===== config.mk =====
export PLATFORM = asap7
export DESIGN_NAME = branch_resolver
export DESIGN_NICKNAME = d
export VERILOG_FILES = /design/src/rtl/branch_resolver.sv
export SDC_FILE = /design/constraint.sdc
export NUM_CORES = 1
export LEC_CHECK = 0
export BUFFER_PORTS_ARGS = -buffer_cell BUFx4_ASAP7_75t_R
export CORE_ASPECT_RATIO = 1.75
export CORE_MARGIN = 1.5
export CORE_UTILIZATION = 45
export CORNER = BC
export DETAILED_ROUTE_END_ITERATION = 8
export GPL_TIMING_DRIVEN = 1
export PLACE_DENSITY = 0.7
export REMOVE_ABC_BUFFERS = 1
export SLEW_MARGIN = 30
export SYNTH_ARGS = -nofsm -noshare
export SYNTH_HDL_FRONTEND = slang
export SYNTH_SLANG_ARGS = --single-unit

===== constraint.sdc =====
# times in ps, capacitances in fF
create_clock -name clk_i -period 405 [get_ports clk_i]
set_input_delay 81 -clock clk_i [delete_from_list [all_inputs] [get_ports clk_i]]
set_output_delay 81 -clock clk_i [all_outputs]
set_load 2 [all_outputs]

===== src/rtl/branch_resolver.sv =====
// EX-stage branch resolution: compares the carried prediction with the actual next PC,
// redirects/flushes on a mispredict, squashes wrong-path resolutions and trains the predictor.
module branch_resolver #(
   parameter int unsigned FLUSH_CYCLES = 2,
   parameter int unsigned CNT_W        = 32
) (
   input  logic             clk_i,
   input  logic             rst_i,
   input  logic             ex_valid_i,
   input  logic             ex_stall_i,
   input  logic [31:0]      ex_pc_i,
   input  logic [31:0]      ex_pred_pc_i,
   input  logic             ex_is_br_i,
   input  logic             ex_taken_i,
   input  logic [31:0]      ex_target_i,
   output logic             redirect_o,
   output logic [31:0]      redirect_pc_o,
   output logic             flush_o,
   output logic             fb_valid_o,
   output logic [31:0]      insn_pc_o,
   output logic             insn_is_br_o,
   output logic [31:0]      insn_target_o,
   output logic [CNT_W-1:0] br_count_o,
   output logic [CNT_W-1:0] mispred_count_o
);

   // state  | meaning
   // IDLE   | EX resolutions are accepted
   // SQUASH | wrong-path window after a redirect; EX inputs ignored

   typedef enum logic {IDLE, SQUASH} state_t;

   localparam logic [2:0] FLUSH_LD = 3'(FLUSH_CYCLES);

   state_t      state, state_nxt;
   logic [2:0]  sq_cnt, sq_cnt_nxt;
   logic        resolve, mispred, fb, br_inc;
   logic [31:0] actual_npc;

   always_ff @(posedge clk_i or negedge rst_i) begin
      if (!rst_i) begin
         state  <= IDLE;
         sq_cnt <= 3'd0;
      end else begin
         state  <= state_nxt;
         sq_cnt <= sq_cnt_nxt;
      end
   end

   always_comb begin
      state_nxt  = state;
      sq_cnt_nxt = sq_cnt;
      case (state)
         IDLE: begin
            if (mispred) begin
               state_nxt  = SQUASH;
               sq_cnt_nxt = FLUSH_LD;
            end
         end
         SQUASH: begin
            if (!ex_stall_i) begin
               sq_cnt_nxt = sq_cnt - 3'd1;
               if (sq_cnt == 3'd1) state_nxt = IDLE;
            end
         end
         default: begin
            state_nxt  = IDLE;
            sq_cnt_nxt = 3'd0;
         end
      endcase
   end

   always_comb begin
      resolve    = (state == IDLE) && ex_valid_i && !ex_stall_i;
      actual_npc = (ex_is_br_i && ex_taken_i) ? ex_target_i : ex_pc_i + 32'd4;
      mispred    = resolve && (actual_npc != ex_pred_pc_i);
      fb         = resolve && (ex_is_br_i || mispred);
      br_inc     = resolve && ex_is_br_i;
   end

   // Registered outputs; payloads hold their last value between pulses.
   always_ff @(posedge clk_i or negedge rst_i) begin
      if (!rst_i) begin
         redirect_o      <= 1'b0;
         flush_o         <= 1'b0;
         redirect_pc_o   <= 32'd0;
         fb_valid_o      <= 1'b0;
         insn_pc_o       <= 32'd0;
         insn_is_br_o    <= 1'b0;
         insn_target_o   <= 32'd0;
         br_count_o      <= '0;
         mispred_count_o <= '0;
      end else begin
         redirect_o <= mispred;
         flush_o    <= mispred;
         fb_valid_o <= fb;
         if (mispred) redirect_pc_o <= actual_npc;
         if (fb) begin
            insn_pc_o     <= ex_pc_i;
            insn_is_br_o  <= ex_is_br_i && ex_taken_i;
            insn_target_o <= ex_target_i;
         end
         if (br_inc && (br_count_o != {CNT_W{1'b1}}))
            br_count_o <= br_count_o + CNT_W'(1);
         if (mispred && (mispred_count_o != {CNT_W{1'b1}}))
            mispred_count_o <= mispred_count_o + CNT_W'(1);
      end
   end

endmodule


===== asap7_excerpts/config.mk =====
# From asap7/config.mk (excerpt)
# The design's config.mk overrides what is set with ?=.
export DONT_USE_CELLS          = *x1p*_ASAP7* *xp*_ASAP7*
export DONT_USE_CELLS          += SDF* ICG*
export MIN_ROUTING_LAYER       ?= M2
export MIN_CLK_ROUTING_LAYER   ?= M4
export MAX_ROUTING_LAYER       ?= M7

===== asap7_excerpts/tech.lef =====
# From asap7/lef/asap7_tech_1x_201209.lef (excerpt)
LAYER M1
  TYPE ROUTING ;
  DIRECTION VERTICAL ;
  PITCH 0.036 ;
  WIDTH 0.018 ;
END M1
LAYER M2
  TYPE ROUTING ;
  DIRECTION HORIZONTAL ;
  WIDTH 0.018 ;
  PITCH 0.045 0.036 ;
END M2
LAYER M3
  TYPE ROUTING ;
  DIRECTION VERTICAL ;
  PITCH 0.036 ;
  WIDTH 0.018 ;
END M3
LAYER M4
  TYPE ROUTING ;
  DIRECTION HORIZONTAL ;
  PITCH 0.048 ;
  WIDTH 0.024 ;
END M4
LAYER M5
  TYPE ROUTING ;
  DIRECTION VERTICAL ;
  PITCH 0.048 ;
  WIDTH 0.024 ;
END M5
LAYER M6
  TYPE ROUTING ;
  DIRECTION HORIZONTAL ;
  PITCH 0.064 ;
  WIDTH 0.032 ;
END M6
LAYER M7
  TYPE ROUTING ;
  DIRECTION VERTICAL ;
  PITCH 0.064 ;
  WIDTH 0.032 ;
  TYPE ROUTING ;
  DIRECTION VERTICAL ;
END M7
# From asap7/lef/asap7sc7p5t_28_R_1x_220121a.lef (excerpt)
SITE asap7sc7p5t
  CLASS CORE ;
  SIZE 0.054 BY 0.270 ;
END asap7sc7p5t

===== asap7_excerpts/setRC.tcl =====
# From asap7/setRC.tcl (excerpt)
# Resistance in kohm and capacitance in fF, per um of wire. Final timing uses extracted values instead.
set_layer_rc -layer M2 -resistance 4.62311E-02 -capacitance 1.84542E-01
set_layer_rc -layer M3 -resistance 3.63251E-02 -capacitance 1.53955E-01
set_layer_rc -layer M4 -resistance 2.03083E-02 -capacitance 1.89434E-01
set_layer_rc -layer M5 -resistance 1.93005E-02 -capacitance 1.71593E-01
set_layer_rc -layer M6 -resistance 1.18619E-02 -capacitance 1.76146E-01
set_layer_rc -layer M7 -resistance 1.25311E-02 -capacitance 1.47030E-01
set_wire_rc -signal -resistance 3.23151E-02 -capacitance 1.73323E-01
set_wire_rc -clock -resistance 5.13971E-02 -capacitance 1.44549E-01

===== asap7_excerpts/cells.lib =====
/* An excerpt, not the whole library; the values are those that the flow read. Cells: for some kinds
   of gate, the type with the most instances after synthesis of the first run. It also covers part
   of the worst setup path after layout of the first run. Delay tables are given for some arcs of
   that path, cut to the rows and columns near its slews and loads. Where several tables fit an
   arc's edges, the slowest sets its delay; tables that set no delay on this path are left out.
   Further tables are examples, with their first few index points only. All files have the units and
   conditions of the first. Other cells, attributes and tables are omitted. */
/* asap7/lib/NLDM/asap7sc7p5t_AO_RVT_FF_nldm_211120.lib.gz */
library (asap7sc7p5t_AO_RVT_FF_nldm_211120) {
  delay_model : table_lookup;
  capacitive_load_unit (1,ff);
  leakage_power_unit : "1pW";
  time_unit : "1ps";
  voltage_unit : "1V";
  nom_temperature : 0;
  nom_voltage : 0.77;
  operating_conditions (PVT_0P77V_0C) {
    process : 1;
    temperature : 0;
    voltage : 0.77;
  }
  lu_table_template (delay_template_7x7_x1) {
    variable_1 : input_net_transition;
    variable_2 : total_output_net_capacitance;
  }
  cell (AO21x1_ASAP7_75t_R) {
    area : 0.08748;
    leakage_power () {
      value : 82.0151;
    }
    pin (Y) {
      direction : output;
      function : "(A1 * A2) + (B)";
      timing () {
        related_pin : "A2";
        timing_sense : positive_unate;
        timing_type : combinational;
        cell_rise (delay_template_7x7_x1) {
          index_1 ("10, 20, 40, 80");
          index_2 ("0.72, 1.44");
          values ( \
            "13.773, 16.0403", \
            "15.9433, 18.2661", \
            "18.6427, 20.9522", \
            "22.2918, 24.644" \
          );
        }
      }
    }
    pin (A1) {
      direction : input;
      capacitance : 0.620008;
    }
    pin (A2) {
      direction : input;
      capacitance : 0.634173;
    }
    pin (B) {
      direction : input;
      capacitance : 0.634463;
    }
  }
}
/* asap7/lib/NLDM/asap7sc7p5t_INVBUF_RVT_FF_nldm_220122.lib.gz */
library (asap7sc7p5t_INVBUF_RVT_FF_nldm_211120) {
  lu_table_template (delay_template_7x7_x1) {
    variable_1 : input_net_transition;
    variable_2 : total_output_net_capacitance;
  }
  cell (BUFx4_ASAP7_75t_R) {
    area : 0.10206;
    pin (Y) {
      direction : output;
      function : "A";
      timing () {
        related_pin : "A";
        timing_sense : positive_unate;
        timing_type : combinational;
        cell_rise (delay_template_7x7_x1) {
          index_1 ("5, 10, 20");
          index_2 ("2.88, 5.76");
          values ( \
            "17.9418, 20.6091", \
            "19.4929, 22.2241", \
            "22.6094, 25.2545" \
          );
        }
      }
    }
    pin (A) {
      direction : input;
      capacitance : 0.581966;
    }
  }
  cell (INVx1_ASAP7_75t_R) {
    area : 0.04374;
    leakage_power () {
      value : 32.6162;
    }
    pin (Y) {
      direction : output;
      function : "!A";
    }
    pin (A) {
      direction : input;
      capacitance : 0.683716;
    }
  }
}
/* asap7/lib/NLDM/asap7sc7p5t_OA_RVT_FF_nldm_211120.lib.gz */
library (asap7sc7p5t_OA_RVT_FF_nldm_211120) {
  lu_table_template (delay_template_7x7_x1) {
    variable_1 : input_net_transition;
    variable_2 : total_output_net_capacitance;
  }
  cell (OA211x2_ASAP7_75t_R) {
    area : 0.11664;
    leakage_power () {
      value : 109.87;
    }
    pin (Y) {
      direction : output;
      function : "(A1 * B * C) + (A2 * B * C)";
      timing () {
        related_pin : "A2";
        timing_sense : positive_unate;
        timing_type : combinational;
        cell_fall (delay_template_7x7_x1) {
          index_1 ("5, 10");
          index_2 ("1.44, 2.88, 5.76");
          values ( \
            "22.2619, 25.0591, 29.6048", \
            "23.5575, 26.3436, 30.8953" \
          );
        }
      }
    }
    pin (A1) {
      direction : input;
      capacitance : 0.541166;
    }
    pin (A2) {
      direction : input;
      capacitance : 0.570419;
    }
    pin (B) {
      direction : input;
      capacitance : 0.437017;
    }
    pin (C) {
      direction : input;
      capacitance : 0.447261;
    }
  }
}
/* asap7/lib/NLDM/asap7sc7p5t_SIMPLE_RVT_FF_nldm_211120.lib.gz */
library (asap7sc7p5t_SIMPLE_RVT_FF_nldm_250407) {
  lu_table_template (delay_template_7x7) {
    variable_1 : input_net_transition;
    variable_2 : total_output_net_capacitance;
  }
  cell (AND3x1_ASAP7_75t_R) {
    area : 0.08748;
    cell_leakage_power : 64.4823;
    leakage_power () {
      value : 64.4823;
    }
    pin (Y) {
      direction : output;
      function : "(A * B * C)";
    }
    pin (A) {
      direction : input;
      capacitance : 0.653322;
    }
    pin (B) {
      direction : input;
      capacitance : 0.612447;
    }
    pin (C) {
      direction : input;
      capacitance : 0.645417;
    }
  }
  cell (AND4x2_ASAP7_75t_R) {
    area : 0.11664;
    pin (Y) {
      direction : output;
      function : "(A * B * C * D)";
      timing () {
        related_pin : "D";
        timing_sense : positive_unate;
        timing_type : combinational;
        cell_rise (delay_template_7x7) {
          index_1 ("5, 10, 20");
          index_2 ("1.44, 2.88, 5.76");
          values ( \
            "26.2911, 29.5639, 34.8911", \
            "26.9154, 30.1883, 35.5136", \
            "27.9629, 31.232, 36.5554" \
          );
        }
      }
    }
    pin (A) {
      direction : input;
      capacitance : 0.656848;
    }
    pin (B) {
      direction : input;
      capacitance : 0.613642;
    }
    pin (C) {
      direction : input;
      capacitance : 0.611367;
    }
    pin (D) {
      direction : input;
      capacitance : 0.629098;
    }
  }
  cell (NAND2x2_ASAP7_75t_R) {
    area : 0.1458;
    pin (Y) {
      direction : output;
      function : "(!A) + (!B)";
      timing () {
        related_pin : "B";
        timing_sense : negative_unate;
        timing_type : combinational;
        cell_rise (delay_template_7x7) {
          index_1 ("10, 20, 40");
          index_2 ("1.44, 2.88, 5.76");
          values ( \
            "7.92297, 10.0419, 14.0515", \
            "10.1703, 12.9648, 17.418", \
            "13.4707, 17.103, 22.9483" \
          );
        }
      }
    }
    pin (A) {
      direction : input;
      capacitance : 2.09909;
    }
    pin (B) {
      direction : input;
      capacitance : 2.22176;
    }
  }
  cell (OR5x1_ASAP7_75t_R) {
    area : 0.11664;
    pin (Y) {
      direction : output;
      function : "(A) + (B) + (C) + (D) + (E)";
      timing () {
        related_pin : "C";
        timing_sense : positive_unate;
        timing_type : combinational;
        cell_fall (delay_template_7x7) {
          index_1 ("5, 10");
          index_2 ("0.72, 1.44");
          values ( \
            "29.7342, 32.9143", \
            "30.6795, 33.8577" \
          );
        }
      }
    }
    pin (A) {
      direction : input;
      capacitance : 0.56734;
    }
    pin (B) {
      direction : input;
      capacitance : 0.522478;
    }
    pin (C) {
      direction : input;
      capacitance : 0.520474;
    }
    pin (D) {
      direction : input;
      capacitance : 0.52088;
    }
    pin (E) {
      direction : input;
      capacitance : 0.561649;
    }
  }
  cell (XNOR2x2_ASAP7_75t_R) {
    area : 0.16038;
    pin (Y) {
      direction : output;
      function : "(A * B) + (!A * !B)";
      timing () {
        related_pin : "B";
        timing_sense : negative_unate;
        timing_type : combinational;
        when : "!A";
        cell_fall (delay_template_7x7) {
          index_1 ("10, 20, 40");
          index_2 ("1.44, 2.88, 5.76");
          values ( \
            "25.7601, 28.3497, 32.6001", \
            "27.6704, 30.2613, 34.5213", \
            "30.3133, 32.8804, 37.1038" \
          );
        }
      }
    }
    pin (A) {
      direction : input;
      capacitance : 1.08224;
    }
    pin (B) {
      direction : input;
      capacitance : 1.01434;
    }
  }
}
/* asap7/lib/NLDM/asap7sc7p5t_SEQ_RVT_FF_nldm_220123.lib */
library (asap7sc7p5t_SEQ_RVT_FF_nldm_220123) {
  power_lut_template (passive_power_template_7x1) {
    variable_1 : input_transition_time;
  }
  cell (DFFASRHQNx1_ASAP7_75t_R) {
    area : 0.37908;
    leakage_power () {
      value : 190.671;
    }
    pin (QN) {
      direction : output;
      function : "IQN";
    }
    pin (CLK) {
      direction : input;
      capacitance : 0.503152;
      internal_power () {
        when : "(!D * !RESETN * !SETN * !QN)";
        rise_power (passive_power_template_7x1) {
          index_1 ("5, 10");
          values ( \
            "0.3345, 0.32966" \
          );
        }
      }
    }
    pin (D) {
      direction : input;
      capacitance : 0.623429;
    }
    pin (RESETN) {
      direction : input;
      capacitance : 0.802909;
    }
    pin (SETN) {
      direction : input;
      capacitance : 1.16446;
    }
    ff (IQN,IQNN) {
      clear : "!SETN";
      clocked_on : "CLK";
      next_state : "!D";
      preset : "!RESETN";
    }
  }
}

# --- Cells and area after synthesis of the first run, for the excerpt's cell types ---
synth_cell_usage:
  columns: ["cell_type", "count", "area_um2"]
  rows:
  - ["INVx1", 234, 10.235]
  - ["DFFASRHQNx1", 167, 63.306]
  - ["AND3x1", 100, 8.748]
  - ["AO21x1", 94, 8.223]
  - ["OA211x2", 76, 8.865]
  - ["XNOR2x2", 61, 9.783]
  - ["OR5x1", 24, 2.799]
  - ["NAND2x2", 1, 0.146]
  - ["AND4x2", 1, 0.117]
  - ["types not in the excerpt (28)", 460, 47.210]
  - ["all cells", 1218, 159.432]

# --- Worst setup path after layout of the first run, arc by arc ---
# Extracted parasitics: loads include the wires, and delays are computed at the effective capacitance, not at the whole load.
layout_launch:
  path_kind: "in2reg"
  port_arrival_ps: 81.0
layout_arcs:
  columns: ["cell_type", "pins", "edge_in_out", "input_wire_delay_ps", "input_transition_ps", "fanout", "load_cap_fF", "arc_delay_ps"]
  rows:
  - ["BUFx4", "A -> Y", "rise -> rise", 0.1, 0.2, 2, 1.63, 15.3]
  - ["AND4x2", "D -> Y", "rise -> rise", 0.2, 7.9, 4, 5.66, 34.2]
  - ["BUFx6f", "A -> Y", "rise -> rise", 2.1, 26.9, 12, 11.41, 20.3]
  - ["AND5x1", "B -> Y", "rise -> rise", 2.4, 17.6, 1, 1.08, 30.0]
  - ["XNOR2x2", "B -> Y", "rise -> fall", 0.1, 14.1, 2, 1.27, 26.2]
  - ["OA211x2", "A2 -> Y", "fall -> fall", 0.1, 8.0, 1, 0.73, 21.7]
  - ["OR5x1", "C -> Y", "fall -> fall", 0.1, 9.3, 1, 0.83, 31.0]
  - ["OR5x1", "E -> Y", "fall -> fall", 0.1, 11.7, 2, 2.36, 39.0]
  - ["OR3x2", "C -> Y", "fall -> fall", 0.2, 20.5, 3, 3.28, 30.5]
  - ["BUFx3", "A -> Y", "fall -> fall", 0.4, 15.3, 8, 9.23, 21.4]
  - ["NAND2x2", "B -> Y", "fall -> rise", 1.6, 21.1, 2, 2.24, 11.9]
  - ["BUFx6f", "A -> Y", "rise -> rise", 0.2, 23.6, 15, 16.62, 19.9]
  - ["AO21x1", "A2 -> Y", "rise -> rise", 7.6, 32.0, 1, 0.81, 17.8]
layout_capture:
  arrival_time_ps: 415.1
  t_required_ps: 446.6
  slack_ps: 31.5

==> flow_summary.json, run 1 <==
{
  "status": "complete, no violations",
  "r2r_cells": 9,
  "drv_cap": 0,
  "fillers": 1912,
  "io-pin-count": 266,
  "drt_iter0_drc": 237,
  "routed_wl_um": 4420,
  "cts-resized-gates": 0,
  "dp_slack_ps": -20.5,
  "initial_core_util_pct": 45.7,
  "r2r-start": "br_count_o[3]",
  "post_drt_wl_per_cell_um": 2.34,
  "r2r_end": "br_count_o[29]",
  "overflow": 0,
  "setup_viol": 0,
  "placed_cell_area_um2": 203,
  "first_pass_iters": 4,
  "crit_path_end_kind": "register",
  "io_buffer_count": 265,
  "dp.cells": 1854,
  "syn_area_um2": 159,
  "dp_hpwl_um": 3550,
  "finalWorstSetupSlack_ps": 31.5,
  "critical_path_class": "primary input to register",
  "skew_ps": 5.66,
  "stdcell_area_um2": 211,
  "power_leakage_nw": 129,
  "drive_gt1_share_pct": 37.8,
  "arrival_ps": 415,
  "period_share_pct": 92.2,
  "combPwrFrac_pct": 40.2,
  "wl_m2_um": 1460,
  "final_common_cell": "BUFx4",
  "vias_per_cell": 6.98,
  "crit_fanout": 15,
  "avgSynthCellArea_um2": 0.131,
  "period_needed_ps": 374,
  "clockBufferDepth": 2,
  "dr_wl_m3_um": 2260,
  "required_ps": 447,
  "fp.dieArea_um2": 481,
  "syn_inst": 1218,
  "postCtsSetupRepairBufs": 0,
  "fin_nets": 1794,
  "seqPwrFrac_pct": 34.0,
  "globalRouteTotalUtil_pct": 11.0,
  "core-area_um2": 349,
  "ir_drop_uv": 4080,
  "grt_start_max_net_pins": 87,
  "cts_hold_buf": 0,
  "final_core_util_pct": 60.6,
  "rsz0062_at_grt": "no",
  "power.total_mw": 2.82,
  "htreeDepth": 4,
  "ys_types": 37,
  "fp.dieH_um": 27.9,
  "fin_tns_setup_ps": 0,
  "netSwitchingFraction_pct": 33.3,
  "synth_warnings": 1,
  "p_sw_mw": 0.938,
  "cts_tree": "built",
  "clkTransAtPathRegs_ps": 13,
  "ant_nets": 0,
  "drc": 0,
  "slew_headroom_pct": 32.3,
  "grt_pass1_wl_um": 6740,
  "tightest_slew_ps": 217,
  "holdWs_ps": 30.3,
  "numCtsBuffers": 17,
  "p_per_area_mw_per_mm2": 13300,
  "std_cell_rows": 91,
  "die_w_um": 17.2,
  "seq_area_frac_synth_pct": 39.7,
  "synth_seq_cells": 167,
  "clock_latency_ps": 62,
  "synthArstFlopShare_pct": 100,
  "area_delta_synth_final_pct": 32.6,
  "final_cells": 1887,
  "clkPwrFrac_pct": 25.9,
  "hold_path.class": "primary input to async pin",
  "cts_root_buf": "BUFx8",
  "highest_layer": "M5",
  "synth-main-ff-cell": "DFFASRHQNx1",
  "r2r_slack_ps": 56,
  "antenna_cells": 0,
  "final_cell_mix": "BUFx4, INVx1, DFFASRHQNx1, TIEHIx1, AND3x1",
  "startpoint_type": "primary input",
  "grt_pass1_vias": 12300,
  "gp_congestion": 0.560,
  "hold_viol_final": 0,
  "fmax_ghz": 2.68,
  "internal_power_mw": 1.88,
  "vias": 13200,
  "wl_m4_um": 526,
  "slew_violations": 0,
  "clock_sinks": 167
}
flip-flops by register name (all words and copies together), names as in the netlist:
| name | flops |
|---|---|
| insn_is_br_o | 1 |
| redirect_pc_o | 32 |
| fb_valid_o | 1 |
| br_count_o | 32 |
| sq_cnt | 3 |
| insn_pc_o | 32 |
| insn_target_o | 32 |
| flush_o | 1 |
| state | 1 |
| mispred_count_o | 32 |
critical path, cell delays in order:
cell and delay, ps:
BUFx4 15, AND4x2 34, BUFx6f 20, AND5x1 30, XNOR2x2 26, OA211x2 22, OR5x1 31, OR5x1 39
OR3x2 31, BUFx3 21, NAND2x2 12, BUFx6f 20, AO21x1 18
cells in the mapped netlist, drive strengths merged (6+ instances only):
master	number	area, um2
INV	234	10.2
DFFASRHQN	167	63.3
AO21	104	9.24
AND3	100	8.75
BUF	87	7.48
OA211	76	8.86
OR3	62	5.42
XNOR2	61	9.78
AND4	54	5.53
AND2	36	3.15
AOI21	36	4.20
NAND2	31	2.77
NOR2	27	2.36
OR5	24	2.80
OAI21	19	2.22
OR4	17	1.74
AND5	16	2.39
OA21	13	1.33
OR2	13	1.14
XOR2	13	2.08
AOI211	7	1.22
NAND3	6	0.962
cells by family after synthesis:
| group | share of synthesized area, % |
|---|---|
| and+or+nand+nor | 23.5 |
| buffers and inverters | 11.1 |
| AOI/OAI and AO/OA | 18.2 |
| DFF | 39.7 |
| xor gates and xnor gates | 7.44 |
| other | 0.0274 |
metal layers:
| metal | global-route usage (%) | up-vias |
|---|---|---|
| M7 | 0 | - |
| M6 | 0 | 0 |
| M5 | 3.12 | 0 |
| M4 | 4.55 | 151 |
| M3 | 23.6 | 851 |
| M2 | 22.4 | 7250 |
| M1 | - | 4920 |
power groups by stage:
stage / registers [mW] / clock network (mW) / logic, mW
final: 0.959 / 0.730 / 1.13
after global routing: 0.969 / 0.760 / 1.19
after CTS: 0.960 / 0.738 / 1.14
after detailed placement: 0.973 / 0 / 1.14
after global placement: 0.970 / 0 / 1.13
after floorplan: 0.955 / 0 / 0.625
area by class of cell:
| class | count | area (um2) | area share (%) |
|---|---|---|---|
| Sequential cell | 167 | 63.3 | 29.9 |
| Timing Repair Buffer | 376 | 38.7 | 18.3 |
| Multi-Input combinational cell | 729 | 78.5 | 37.1 |
| Inverter | 234 | 10.2 | 4.84 |
| Clock buffer | 18 | 5.48 | 2.59 |
| Tie cell | 167 | 7.30 | 3.46 |
| Tap cell | 182 | 5.31 | 2.51 |
| Clock inverter | 14 | 2.57 | 1.21 |
worst max path at each step:
stage,to,cells after the start,startpoint
2_1_floorplan,redirect_pc_o[0],10,ex_is_br_i
3_3_place_gp,redirect_pc_o[1],15,ex_pc_i[6]
3_5_place_dp,redirect_pc_o[0],14,ex_pc_i[6]
4_1_cts,redirect_pc_o[1],14,ex_pc_i[6]
5_1_grt,redirect_pc_o[1],15,ex_pc_i[6]
6_report,redirect_pc_o[7],13,ex_pc_i[6]
Power figures use the tool's default switching activity.
==> inputs of run 2 (changes only) <==
Settings changed: CELL_PAD_IN_SITES_DETAIL_PLACEMENT set to 2, CELL_PAD_IN_SITES_GLOBAL_PLACEMENT set to 2, CORE_UTILIZATION 45 to 33, CTS_CLUSTER_DIAMETER set to 8, PLACE_DENSITY 0.7 to 0.78.
==> flow_summary.json, run 2 (synthesis results as in run 1) <==
{
  "use_m4_pct": 3.72,
  "clkTransAtPathRegs_ps": 12,
  "cts_tree": "built",
  "cts_hold_buf": 0,
  "grt_pass1_wl_um": 7800,
  "grt_pass1_vias": 13400,
  "area_delta_synth_final_pct": 32.0,
  "numCtsBuffers": 17,
  "gp_congestion": 0.573,
  "startpoint_type": "primary input",
  "holdWs_ps": 35.1,
  "postCtsSetupRepairBufs": 0,
  "tightest_slew_ps": 243,
  "hold_viol_final": 0,
  "cts-resized-gates": 0,
  "power_leakage_nw": 128,
  "drc": 0,
  "wl_m2_um": 1780,
  "drive_gt1_share_pct": 37.5,
  "final_core_util_pct": 43.9,
  "setup_viol": 0,
  "htreeDepth": 4,
  "die_w_um": 19.6,
  "fmax_ghz": 2.63,
  "io-pin-count": 266,
  "arrival_ps": 421,
  "busiest_layer": "M3",
  "drt_iter0_drc": 202,
  "final_common_cell": "BUFx4",
  "vias_per_cell": 7.01,
  "clock_latency_ps": 62,
  "cts_root_buf": "BUFx8",
  "p_per_area_mw_per_mm2": 13500,
  "final_cell_mix": "BUFx4, INVx1, DFFASRHQNx1, TIEHIx1, AND3x1",
  "dp.cells": 1880,
  "critical_path_class": "primary input to register",
  "placed_cell_area_um2": 203,
  "first_pass_iters": 4,
  "wl_m4_um": 492,
  "globalRouteTotalUtil_pct": 9.96,
  "std_cell_rows": 107,
  "period_share_pct": 93.9,
  "slew_violations": 0,
  "initial_core_util_pct": 33.3,
  "overflow": 0,
  "drv_cap": 0,
  "grt_util_m2_pct": 19.3,
  "final_cells": 1912,
  "io_buffer_count": 265,
  "ir_drop_uv": 6870,
  "fp.dieArea_um2": 629,
  "fp.dieH_um": 32.1,
  "hold_path.class": "primary input to async pin",
  "grt_start_max_net_pins": 77,
  "period_needed_ps": 380,
  "routed_wl_um": 5230,
  "vias": 13400,
  "ant_nets": 0,
  "required_ps": 446,
  "stdcell_area_um2": 210,
  "status": "complete, no violations",
  "antenna_cells": 0,
  "crit_fanout": 14,
  "rsz0062_at_grt": "no",
  "fin_nets": 1787,
  "slew_headroom_pct": 24.0,
  "dp_hpwl_um": 4270,
  "m3_usage_pct": 22.0,
  "dr_wl_m3_um": 2750,
  "clockBufferDepth": 2,
  "skew_ps": 5.67,
  "clock_sinks": 167,
  "core-area_um2": 479,
  "post_drt_wl_per_cell_um": 2.74,
  "crit_path_end_kind": "register"
}
==> run 2: changes by cell type in the layout (fill, tap and decap cells not counted) <==
cell and delta:
BUFx12 +2, INVx3 +3, INVx4 +3, BUFx16f -1
CKINVDCx6p67 -2, BUFx6f -8, INVx5 -5, BUFx3 +2
CKINVDCx8 -1
==> run 2: layout make-up <==
class | instances | area, um2
tie cells | 167 | 7.30
repair buffers | 369 | 37.4
inverters | 234 | 10.2
clock inverters | 12 | 1.52
multi-input cells | 729 | 78.5
fillers | 3133 | 269
clock buffers | 20 | 5.95
well taps | 214 | 6.24
flip-flops and latches | 167 | 63.3
==> run 2: report_power, final <==
group	switching, mW	internal, mW	leakage, nW
Sequential	0.117	0.844	19.3
Combinational	0.518	0.620	102
Clock	0.300	0.441	6.81
==> run 2: per-stage QoR <==
step | worst slack (ps) | setup TNS (ps) | power, mW
detailed placement | -28.7 | -2852 | 2.12
global placement | -26.4 | -2603 | 2.11
CTS | 30.6 | 0 | 2.87
global route | 23.1 | 0 | 2.94
finish | 24.6 | 0 | 2.84
floorplan | -364 | -38906 | 1.58
==> run 2: final timing paths <==
path | startpoint | endpoint | slack (ps) | cells past startpoint
worst min register to register | redirect_pc_o[15] | redirect_pc_o[15] | 40 | 1
worst max-delay path | ex_pc_i[6] | mispred_count_o[15] | 25 | 13
worst min-delay path | rst_i | mispred_count_o[5] | 35 | 1
max in group asynchronous | rst_i | insn_pc_o[23] | 248 | 2
worst max register to register | br_count_o[3] | br_count_o[29] | 52 | 9
min in group clk_i | redirect_pc_o[15] | redirect_pc_o[15] | 40 | 1
==> run 2: per-layer routing <==
metal  part of all wire, %  up-vias
M7                       0        -
M6                       0        0
M5                     4.0        0
M4                     9.4      142
M3                      53      680
M2                      34     7674
M1                       -     4906
==> run 2: worst max-delay path, stage by stage <==
cell,delay (ps)
BUFx4,15
AND4x2,31
BUFx3,27
AND3x1,38
XNOR2x2,32
AO22x1,20
OR5x1,30
OR4x1,31
OR3x2,29
BUFx6f,18
BUFx6f,20
AND3x1,17
XNOR2x2,22
==> inputs of run 3 (changes only) <==
Settings changed: CELL_PAD_IN_SITES_DETAIL_PLACEMENT 2 to 0, CELL_PAD_IN_SITES_GLOBAL_PLACEMENT 2 to 1, CORE_UTILIZATION 33 to 40, PLACE_DENSITY 0.78 to 0.77.
==> flow_summary.json, run 3 (synthesis results as in run 1) <==
{
  "antenna_cells": 0,
  "fin_nets": 1796,
  "rsz0062_at_grt": "no",
  "hold_path.class": "primary input to async pin",
  "tightest_slew_ps": 177,
  "post_drt_wl_per_cell_um": 2.42,
  "vias": 13200,
  "required_ps": 445,
  "drive_gt1_share_pct": 37.8,
  "stdcell_area_um2": 211,
  "numCtsBuffers": 17,
  "vias_per_cell": 6.93,
  "io_buffer_count": 265,
  "die_w_um": 18.1,
  "crit_path_end_kind": "register",
  "crit_path_top_delay_cell": "OR3x2",
  "clkPwrFrac_pct": 26.1,
  "drc": 0,
  "ir_drop_uv": 5060,
  "final_core_util_pct": 53.5,
  "drt_iter0_drc": 190,
  "grt_pass1_vias": 12200,
  "drv_cap": 0,
  "period_share_pct": 93.6,
  "netSwitchingFraction_pct": 33.4,
  "clockBufferDepth": 2,
  "seqPwrFrac_pct": 33.8,
  "crit_family": "simple AND/OR/NAND/NOR gates",
  "status": "complete, no violations",
  "core-area_um2": 395,
  "postCtsSetupRepairBufs": 0,
  "fmax_ghz": 2.64,
  "path_buf_inv": 3,
  "first_pass_iters": 6,
  "ant_nets": 0,
  "grt_pass1_wl_um": 6850,
  "holdWs_ps": 26.5,
  "power.total_mw": 2.83,
  "globalRouteTotalUtil_pct": 10.3,
  "final_cell_mix": "BUFx4, INVx1, DFFASRHQNx1, TIEHIx1, AND3x1",
  "period_needed_ps": 379,
  "startpoint_type": "primary input",
  "combPwrFrac_pct": 40.1,
  "std_cell_rows": 97,
  "cts_root_buf": "BUFx8",
  "critical_path_class": "primary input to register",
  "clkTransAtPathRegs_ps": 15,
  "final_common_cell": "BUFx4",
  "clock_sinks": 167,
  "p_per_area_mw_per_mm2": 13400,
  "internal_power_mw": 1.88,
  "dp_hpwl_um": 3670,
  "htreeDepth": 4,
  "critPathMaxStageDelay_ps": 38,
  "skew_ps": 6.17,
  "hold_viol_final": 0,
  "grt_start_max_net_pins": 73,
  "overflow": 0,
  "gp_congestion": 0.566,
  "cts_tree": "built",
  "cts_hold_buf": 0,
  "io-pin-count": 266,
  "area_delta_synth_final_pct": 32.4,
  "initial_core_util_pct": 40.4,
  "cts-resized-gates": 0,
  "p_sw_mw": 0.947,
  "routed_wl_um": 4590,
  "slew_violations": 0,
  "fin_tns_setup_ps": 0,
  "crit_fanout": 32,
  "fp.dieArea_um2": 532,
  "fp.dieH_um": 29.4,
  "clock_latency_ps": 62,
  "power_leakage_nw": 128,
  "crit_path_cell_trace": "BUFx4, AND4x1, BUFx3, AND3x1, XNOR2x2, AO22x1, OR5x1, OR4x1, OR3x2, BUFx6f, AND3x1, XNOR2x2",
  "placed_cell_area_um2": 203,
  "slew_headroom_pct": 44.7,
  "fillers": 2144,
  "setup_viol": 0,
  "arrival_ps": 419
}
[run 3: cell count changes in the layout (fill, tap and decap cells not counted), sizes merged]
cell     before  now
BUF         389  396
CKINVDC       2    6
INV         244  242
[run 3: worst paths after layout]
kind	startpoint	end	slack (ps)	cells after the start
min	rst_i	mispred_count_o[10]	27	1
max in group asynchronous	rst_i	insn_pc_o[30]	270	2
min in group clk_i	redirect_pc_o[24]	redirect_pc_o[24]	39	1
max	ex_pc_i[4]	mispred_count_o[15]	26	12
max reg2reg	br_count_o[3]	br_count_o[29]	55	9
min reg2reg	redirect_pc_o[24]	redirect_pc_o[24]	39	1
[run 3: routing by layer]
| metal | part of all wire, % | wire (um) | GRT usage [%] |
|---|---|---|---|
| M2 | 34 | 1570 | 20.9 |
| M3 | 51 | 2360 | 21.9 |
| M4 | 11 | 512 | 4.35 |
| M6 | 0 | 0 | 0 |
| M5 | 3.3 | 153 | 2.72 |
| M7 | 0 | 0 | 0 |
[run 3: per-stage QoR]
stage | std cells | worst slack, ps
2_1_floorplan | 1297 | -364
3_3_place_gp | 1869 | -20.4
3_5_place_dp | 1869 | -23.2
4_1_cts | 1901 | 33.5
5_1_grt | 1901 | 23.5
6_report | 1901 | 26.1
[run 3: cell type report]
class	count	area [um2]	share of cell area, %
Clock buffer	18	5.48	2.60
Tap cell	194	5.66	2.68
Clock inverter	14	2.77	1.31
Inverter	234	10.2	4.85
Tie cell	167	7.30	3.46
Timing Repair Buffer	378	37.9	17.9
Multi-Input combinational cell	729	78.5	37.2
Sequential cell	167	63.3	30.0
[run 3: power groups by stage]
| stage | Clock, mW | Combinational, mW | Sequential [mW] |
|---|---|---|---|
| finish | 0.739 | 1.13 | 0.957 |
| CTS | 0.752 | 1.15 | 0.958 |
| global placement | 0 | 1.14 | 0.968 |
| detailed placement | 0 | 1.14 | 0.971 |
| global route | 0.769 | 1.19 | 0.967 |
| floorplan | 0 | 0.625 | 0.955 |
